===== src/rtl/md_stall_ctrl.sv =====
// Pipeline stall/sequencing controller: HI/LO busy countdown, hazard merge,
// per-stage register enables and a stall-cycle performance counter.
module md_stall_ctrl #(
  parameter int MULT_CYCLES = 5,
  parameter int DIV_CYCLES  = 10,
  parameter int CNT_W       = 4
) (
  input  logic        clk,
  input  logic        reset,
  input  logic        freeze,
  input  logic        D_dataHazard,
  input  logic        D_mdUse,
  input  logic        E_mdStart,
  input  logic        E_mdIsDiv,
  output logic        F_pcEn,
  output logic        D_regEn,
  output logic        E_regEn,
  output logic        E_flush,
  output logic        M_regEn,
  output logic        W_regEn,
  output logic        E_mdBusy,
  output logic        E_mdDone,
  output logic        mdOverlapErr,
  output logic [31:0] stallCnt
);

  localparam logic ST_IDLE = 1'b0;
  localparam logic ST_BUSY = 1'b1;

  localparam logic [CNT_W-1:0] MULT_LD = CNT_W'(MULT_CYCLES);
  localparam logic [CNT_W-1:0] DIV_LD  = CNT_W'(DIV_CYCLES);
  localparam logic [CNT_W-1:0] CNT_ONE = CNT_W'(1);

  logic             state_q, state_d;
  logic [CNT_W-1:0] cnt_q, cnt_d;
  logic             err_q, err_d;
  logic [31:0]      stall_cnt_q, stall_cnt_d;

  logic busy;
  logic last;
  logic stall;

  assign busy  = (state_q == ST_BUSY);
  assign last  = busy && (cnt_q == CNT_ONE);
  // A start in E blocks an MD-use in D in the same cycle, before busy rises.
  assign stall = D_dataHazard | (D_mdUse & (E_mdStart | busy));

  always_comb begin
    F_pcEn   = 1'b1;
    D_regEn  = 1'b1;
    E_regEn  = 1'b1;
    M_regEn  = 1'b1;
    W_regEn  = 1'b1;
    E_flush  = 1'b0;
    E_mdBusy = 1'b0;
    E_mdDone = 1'b0;
    if (!reset) begin
      E_mdBusy = busy;
      if (freeze) begin
        F_pcEn  = 1'b0;
        D_regEn = 1'b0;
        E_regEn = 1'b0;
        M_regEn = 1'b0;
        W_regEn = 1'b0;
      end else begin
        F_pcEn   = !stall;
        D_regEn  = !stall;
        E_flush  = stall;
        E_mdDone = last;
      end
    end
  end

  always_comb begin
    state_d     = state_q;
    cnt_d       = cnt_q;
    err_d       = err_q;
    stall_cnt_d = stall_cnt_q;
    if (!freeze) begin
      if (stall)
        stall_cnt_d = stall_cnt_q + 32'd1;
      if (busy) begin
        // A start while busy is dropped; the running countdown wins.
        if (E_mdStart)
          err_d = 1'b1;
        cnt_d = cnt_q - CNT_ONE;
        if (last)
          state_d = ST_IDLE;
      end else if (E_mdStart) begin
        state_d = ST_BUSY;
        cnt_d   = E_mdIsDiv ? DIV_LD : MULT_LD;
      end
    end
  end

  always_ff @(posedge clk) begin
    if (reset) begin
      state_q     <= ST_IDLE;
      cnt_q       <= '0;
      err_q       <= 1'b0;
      stall_cnt_q <= '0;
    end else begin
      state_q     <= state_d;
      cnt_q       <= cnt_d;
      err_q       <= err_d;
      stall_cnt_q <= stall_cnt_d;
    end
  end

  assign mdOverlapErr = err_q;
  assign stallCnt     = stall_cnt_q;

endmodule


===== config.mk =====
export PLATFORM = ihp-sg13g2
export DESIGN_NAME = md_stall_ctrl
export DESIGN_NICKNAME = d
export VERILOG_FILES = /design/src/rtl/md_stall_ctrl.sv
export SDC_FILE = /design/constraint.sdc
export NUM_CORES = 1
export LEC_CHECK = 0
export BUFFER_PORTS_ARGS = -buffer_cell sg13g2_buf_2
export CAP_MARGIN = 25
export CELL_PAD_IN_SITES_DETAIL_PLACEMENT = 2
export CELL_PAD_IN_SITES_GLOBAL_PLACEMENT = 2
export CORE_MARGIN = 18
export CORE_UTILIZATION = 38
export DETAILED_ROUTE_END_ITERATION = 10
export PLACE_DENSITY = 0.95
export SKIP_CTS_REPAIR_TIMING = 1
export SLEW_MARGIN = 0
export SYNTH_ARGS = -nofsm -noshare
export SYNTH_HDL_FRONTEND = slang
export SYNTH_SLANG_ARGS = --single-unit

===== constraint.sdc =====
create_clock -name clk -period 3.3 [get_ports clk]
set_clock_uncertainty 0.2 [all_clocks]
set_input_delay 0 -clock clk [delete_from_list [all_inputs] [get_ports clk]]
set_output_delay 0 -clock clk [all_outputs]
set_load 0.05 [all_outputs]

# == Word-level counts from Yosys, hierarchy flattened ==
# Index checks and enable logic that the tools add are counted.
# totals
ff_bits,38
in_bits,7
# op_classes
n_addsub,2
eq_ne,1
muxes,15
n_bitwise,4
n_reduce_logical,6
# ops
cell,n
$add 32x1->32 const B,1
$mux 1,12
$mux 4,3
$eq 4x1->1 const B,1
$reduce_and 2->1,2
$sub 4x1->4 const B,1
$reduce_and 3->1,1
$or 1x1->1,2
$reduce_bool 2->1,1
$and 1x1->1,1
$logic_and 1x1->1,1
$logic_not 1->1,1
$not 1->1,1

# == Depth between registers and ports, before layout ==
# Gate-level depths: netlist of run 1.
# logic_depth
word_depth,6
mapped_depth,7

# == Least setup slack after synthesis of run 1 ==
# No wires, ideal clock.
# synth_path
path_kind,reg-to-reg
from,register stall_cnt_q[19] (netlist: stallCnt[19])
to,register stall_cnt_q[30] (netlist: stallCnt[30])
setup_ns,0.122
arrival_time_ns,1.253
slack_ns,1.725
path_stages_with_launch,7
synth_period_minus_slack_ns,1.575
cell_sequence,dfrbpq_1 > and4_1 > and2_1 > buf_1 > nand4_1 > nor3_1 > mux2_1
# synth_via
elab_chain_cells,1
# synth_rtl
element,line,rtl
"start, declared",37,"logic [31:0] stall_cnt_q, stall_cnt_d;"
"start signal, assigned",106,stall_cnt_q <= stall_cnt_d;
$add 32x1->32,81,stall_cnt_d = stall_cnt_q + 32'd1;
# Every way passes these cells.
# A chain may end at the register's enable or synchronous reset.

# == Final worst setup path of run 1 ==
# layout_path
from,register state_q (netlist: busy)
to,register stall_cnt_q[0] (netlist: stallCnt[0])
# layout_via
elab_chain_cells,4
# layout_rtl
element,line,rtl
"start, declared",34,"logic state_q, state_d;"
"start signal, assigned",103,state_q <= state_d;
$or 1x1->1,46,assign stall = D_dataHazard | (D_mdUse & (E_mdStart | busy));
$and 1x1->1,46,
$or 1x1->1,46,
$reduce_and 2->1 (no line),-,
# Every way passes these cells.

==> results of run 1 <==
-- state kept, by name, indices dropped and copies added (netlist names) --
signal / count
stallCnt: 32
busy: 1
cnt_q: 4
mdOverlapErr: 1
-- how the worst min path moves through the flow --
stage,startpoint,end,cells after the start
detailed placement,reset,mdOverlapErr,2
CTS,reset,mdOverlapErr,2
finish,D_dataHazard,stallCnt[5],6
global route,D_dataHazard,stallCnt[5],6
global placement,reset,stallCnt[29],2
floorplan,reset,cnt_q[1],2
-- cells in the mapped netlist --
| master | count |
|---|---|
| and4_1 | 2 |
| a221oi_1 | 1 |
| dfrbpq_1 | 38 |
| xor2_1 | 14 |
| inv_1 | 8 |
| a21o_1 | 1 |
| or4_1 | 4 |
| o21ai_1 | 22 |
| nor4_1 | 1 |
| nor2_1 | 27 |
| tiehi | 1 |
| a22oi_1 | 2 |
| nor3_1 | 5 |
| mux2_1 | 1 |
| nand3_1 | 14 |
| nand2b_1 | 1 |
| buf_2 | 1 |
| buf_4 | 1 |
| buf_1 | 11 |
| buf_8 | 1 |
| nor2b_1 | 6 |
| xnor2_1 | 2 |
| a21oi_1 | 19 |
| or2_1 | 1 |
| nand4_1 | 12 |
| and2_1 | 5 |
| nor2_2 | 1 |
| or3_1 | 12 |
| and3_1 | 2 |
| a21oi_2 | 1 |
| nand2_1 | 14 |
-- kinds of logic (layout without fill, tap and decap cells) --
kind of cell    after synthesis  after routing
buf+inv                      22             86
flops                        38             38
mux                           1              1
simple gates                107            107
compound gates               46             46
other cells                   1             38
xor+xnor                     16             16
-- power by group --
| group | internal [mW] | switching [mW] |
|---|---|---|
| Clock | 0.102 | 0.110 |
| Sequential | 0.629 | 0.00449 |
| Combinational | 0.0215 | 0.0403 |
| Total | 0.753 | 0.155 |
-- routing by layer --
metal   GRT usage  part of all wire  routed length (um)
Metal5          0                 0                   0
Metal4          0             0.016                 137
Metal3     0.0864              0.39                3300
Metal2      0.179              0.59                4940
-- cell type report --
cell class | instances | area [um^2]
Clock buffer | 9 | 131
Clock inverter | 2 | 10.9
Tie cell | 38 | 276
Multi-Input combinational cell | 170 | 1690
Inverter | 8 | 43.5
Sequential cell | 38 | 1860
Timing Repair Buffer | 67 | 644
Fill cell | 635 | 4640
-- worst register-to-register path: stages (launching register included) --
cell	delay (ns)
dfrbpq_1	0.27
nor2_1	0.09
nor2_1	0.19
a221oi_1	0.12
dlygate4sd3_1	0.42
nor3_1	0.09
dlygate4sd3_1	0.39
-- layout by cell type, fill, tap and decap left out, drive strengths merged --
cell | synthesis | routed
nand2b | 1 | 1
or4 | 4 | 4
and3 | 2 | 2
and2 | 5 | 5
dlygate4sd3 | 0 | 8
a221oi | 1 | 1
o21ai | 22 | 22
nor4 | 1 | 1
a21oi | 20 | 20
nand3 | 14 | 14
and4 | 2 | 2
nor3 | 5 | 5
nor2b | 6 | 6
nand4 | 12 | 12
or3 | 12 | 12
or2 | 1 | 1
buf | 14 | 68
tiehi | 1 | 38
dfrbpq | 38 | 38
nor2 | 28 | 28
mux2 | 1 | 1
xnor2 | 2 | 2
a21o | 1 | 1
xor2 | 14 | 14
a22oi | 2 | 2
nand2 | 14 | 14
inv | 8 | 10
-- stage by stage --
stage,instances,total power [mW],utilization,worst slack [ns],area (um^2)
after floorplan,268,0.679,-,1.73,4000
after global placement,313,0.693,0.472,1.60,4390
after detailed placement,313,0.695,0.472,1.51,4390
after CTS,324,0.905,0.487,1.49,4530
after global routing,332,0.938,0.501,1.34,4660
final,332,0.908,0.501,1.42,4660
==> reports/qor.yml, run 1 <==
outcome: "completed"
port_buffers: 47
drtIter0Drc: 66
reg2reg_depth: 6
cp-start-kind: "flip-flop"
power_leakage_nw: 295
slew_violations: 0
synth_comb_area_leader: "simple AND/OR/NAND/NOR gates"
layout_min_cycle_time_ns: 1.88
grtUsageTotal: 0.0635
clkLatencyLatePin_ns: 0.23
wirelength_um: 8380
drive_gt1_frac: 0.175
final_nets: 339
synth_top_area_share: 0.499
syn-mean-instance-area_um2: 16.1
fp-row-count: 25
slowest_delay_ns: 0.42
maxSlewHeadroom: 0.820
routedWlPerCell_um: 25.2
clk_pin_slew_ns: 0.04
critPathBufInv: 2
r2r_slack_ns: 1.42
grt_start_max_net_pins: 9
tightest_slew_ns: 0.451
synth-simple-area-share: 0.269
vias: 1868
yosys.cell_types.count: 31
path_depth: 6
critPathSlowestCell: "dlygate4sd3_1"
fmax_mhz: 532
ant_nets: 0
crit_family: "buffers and inverters"
grt_pass1_vias: 1948
path_cells: "nor2_1 -> nor2_1 -> a221oi_1 -> dlygate4sd3_1 -> nor3_1 -> dlygate4sd3_1"
core_mm2: 0.00930
htree_levels: 3
place_hpwl_um: 6290
max-cap-violations: 0
grt_remaining_overflow: 0
cts-root-buf: "buf_4"
die-area_mm2: 0.0182
setup_violations: 0
worst_hold_slack_ns: 0.0422
drv_fanout: 0
ir_drop_mv: 1.48
cts_buffers: 9
area_delta_synth_final_pct: 24.9
synth_xor_area_frac: 0.0623
cts_tree: "built"
tns_ns: 0
cp_max_fo: 8
yosysSeqAreaShare: 0.499
hold_viol: 0
synth_compound_gate_area_share: 0.117
syn_area_mm2: 0.00373
synthTopCellsByArea: "dfrbpq_1, xor2_1, o21ai_1, nor2_1, a21oi_1"
crit_path_end_kind: "flip-flop"
clkSinkCount: 38
synthMuxAreaShare: 0.00486
ctsLongestPathBuffers: 2
ios: 48
path_class: "flip-flop to flip-flop"
r2r_start: "busy"
setup.worst_path.start: "busy"
period_share: 0.569
antenna_found_initial: 0
cp.arrival_ns: 1.79
chipWidth_um: 135
postSynthCellCount: 231
dr.pass1.iters: 6
ys_ff_latch: 38
reg2reg_to: "stallCnt[0]"
yosys.area.top_type: "dfrbpq_1"
initial_core_util: 0.401
powerDensity_mw_per_mm2: 195
routed_via_density: 5.63
grt_pass1_wl_um: 12700
place.gp.congestion: 0.491
rsz0062_at_grt: "no"
critPathCapture: "stallCnt[0]"
hold_path.class: "input pin to flip-flop"
nWellTaps: 0
dieHeight_um: 135
diodes: 0
ys_warn_count: 1
drcViolationCount: 0
required_ns: 3.21
Power figures use the tool's default switching activity.
==> inputs of run 2 (changes only) <==
--- a/config.mk
+++ b/config.mk
@@ -10,9 +10,9 @@
 export CELL_PAD_IN_SITES_DETAIL_PLACEMENT = 2
 export CELL_PAD_IN_SITES_GLOBAL_PLACEMENT = 2
 export CORE_MARGIN = 18
-export CORE_UTILIZATION = 38
+export CORE_UTILIZATION = 35
 export DETAILED_ROUTE_END_ITERATION = 10
-export PLACE_DENSITY = 0.95
+export PLACE_DENSITY = 0.89
 export SKIP_CTS_REPAIR_TIMING = 1
 export SLEW_MARGIN = 0
 export SYNTH_ARGS = -nofsm -noshare
==> constraint.sdc (replaced) <==
create_clock -name clk -period 1.9 [get_ports clk]
set_clock_uncertainty 0.2 [all_clocks]
set_input_delay 0 -clock clk [delete_from_list [all_inputs] [get_ports clk]]
set_output_delay 0 -clock clk [all_outputs]
set_load 0.05 [all_outputs]
==> run 2 against run 1 <==
Compared with the run above: sequential share of layout area is 0.64 points lower; worst hold slack improved by 0.059 ns; die area increased by 6.3%; design area up 1.6%; routed wire length up 4.2%; register-to-register slack got worse by 1.3 ns; sequential cell count did not move; power increased by 74%; via count up 2.5%; critical endpoint is now cnt_q[1].
==> reports/qor.yml, run 2 (same netlist as run 1, synthesis figures left out) <==
tightest_slew_ns: 0.425  # -0.0262 ns
cp.arrival_ns: 1.65  # -0.14 ns
grt_remaining_overflow: 0  # unchanged
drive_gt1_frac: 0.174  # -0.000657
max-cap-violations: 0  # unchanged
drcViolationCount: 0  # unchanged
slew_violations: 0  # unchanged
ctsLongestPathBuffers: 2  # unchanged
grtUsageTotal: 0.0631  # -0.000422
routedWlPerCell_um: 25.8  # +2.1%
path_cells: "nor2_1 -> a22oi_1 -> or3_1 -> dlygate4sd3_1 -> o21ai_1 -> dlygate4sd3_1"
final_common_cell: "buf_2"
cts_tree: "built"
cts-root-buf: "buf_4"
antenna_found_initial: 0  # unchanged
clkLatencyLatePin_ns: 0.23  # about the same
htree_levels: 3  # unchanged
fmax_mhz: 576  # +8.2%
tns_ns: 0  # unchanged
grt_pass1_vias: 1994  # +2.4%
vias: 1915  # +2.5%
period_share: 0.914  # +0.345
crit_path_frequent_cell: "dlygate4sd3_1"
critPathSlowestCell: "dlygate4sd3_1"
fp-row-count: 27  # +8.0%
chipWidth_um: 139  # +3.1%
setup_violations: 0  # unchanged
clk_pin_slew_ns: 0.04  # about the same
maxSlewHeadroom: 0.831  # +0.0104
cp-start-kind: "flip-flop"
grt_pass1_wl_um: 13500  # +6.2%
nWellTaps: 0  # unchanged
initial_core_util: 0.356  # -0.0453
slowest_delay_ns: 0.38  # -0.04 ns
ir_drop_mv: 3.36  # +130%
port_buffers: 47  # unchanged
drtIter0Drc: 104  # +58%
ant_nets: 0  # unchanged
grt_start_max_net_pins: 9  # unchanged
place_hpwl_um: 6740  # +7.1%
wirelength_um: 8730  # +4.2%
power_leakage_nw: 368  # +25%
final_cell_mix: "buf_2, dfrbpq_1, tiehi"
required_ns: 1.82  # -1.39 ns
outcome: "completed"
powerDensity_mw_per_mm2: 334  # +72%
hold_viol: 0  # unchanged
drv_fanout: 0  # unchanged
r2r_slack_ns: 0.16  # -1.26 ns
final_nets: 346  # +2.1%
cp_max_fo: 5  # -3
routed_via_density: 5.65  # +0.40%
power_mw: 1.58  # +74%
crit_path_end_kind: "flip-flop"
cts_buffers: 9  # unchanged
hold_path.class: "flip-flop to flip-flop"
core_mm2: 0.0105  # +13%
die-area_mm2: 0.0194  # +6.3%
largest_register_ffs: 32  # unchanged
layout_min_cycle_time_ns: 1.74  # -0.142 ns
path_class: "flip-flop to flip-flop"
area_delta_synth_final_pct: 26.9
dr.pass1.iters: 4  # -2
place.gp.congestion: 0.491  # about the same
rsz0062_at_grt: "no"
ios: 48  # unchanged
diodes: 0  # unchanged
dieHeight_um: 139  # +3.1%
clkSinkCount: 38  # unchanged
[run 2: path summary, 6_finish.rpt]
kind	from	to	cells past startpoint
setup / recovery	cnt_q[0]	cnt_q[1]	6
setup reg to reg	cnt_q[0]	cnt_q[1]	6
hold / removal	mdOverlapErr	mdOverlapErr	2
hold reg to reg	mdOverlapErr	mdOverlapErr	2
[run 2: layout make-up]
| class | count | area (um^2) |
|---|---|---|
| fill | 713 | 5750 |
| multi-input combinational | 170 | 1690 |
| sequential | 38 | 1860 |
| inverter | 8 | 43.5 |
| timing repair buffer | 74 | 720 |
| clock inverter | 2 | 10.9 |
| clock buffer | 9 | 131 |
| tie | 38 | 276 |
[run 2: per-layer routing]
layer   GRT usage  vias to the layer above  wire length, um
Metal4          0                        0               86
Metal5          0                        -                0
Metal2      0.183                      876             5280
Metal1          -                     1014                -
Metal3     0.0825                       25             3370
[run 2: per-stage QoR]
step                      area [um^2]   util  instances  hold WS (ns)  setup WS (ns)
after floorplan                  4000      -        268       -0.0670          0.325
after global placement           4410  0.420        316        0.0446          0.270
after detailed placement         4410  0.420        316        0.0569          0.145
after CTS                        4550  0.434        327        -0.193          0.110
after global routing             4730  0.452        339         0.151       0.000201
final                            4730  0.452        339         0.101          0.163
[run 2: report_power, final]
| part | total [mW] | internal, mW | switching [mW] |
|---|---|---|---|
| Sequential | 1.10 | 1.09 | 0.00783 |
| Clock | 0.370 | 0.177 | 0.193 |
| Combinational | 0.112 | 0.0403 | 0.0712 |
[run 2: critical path, delay by kind of cell, from the launching register on]
family / cells / cell delay (ns)
AOI/OAI and AO/OA: 2 / 0.15
buffers and inverters: 2 / 0.76
DFF: 1 / 0.22
and+or+nand+nor: 2 / 0.29
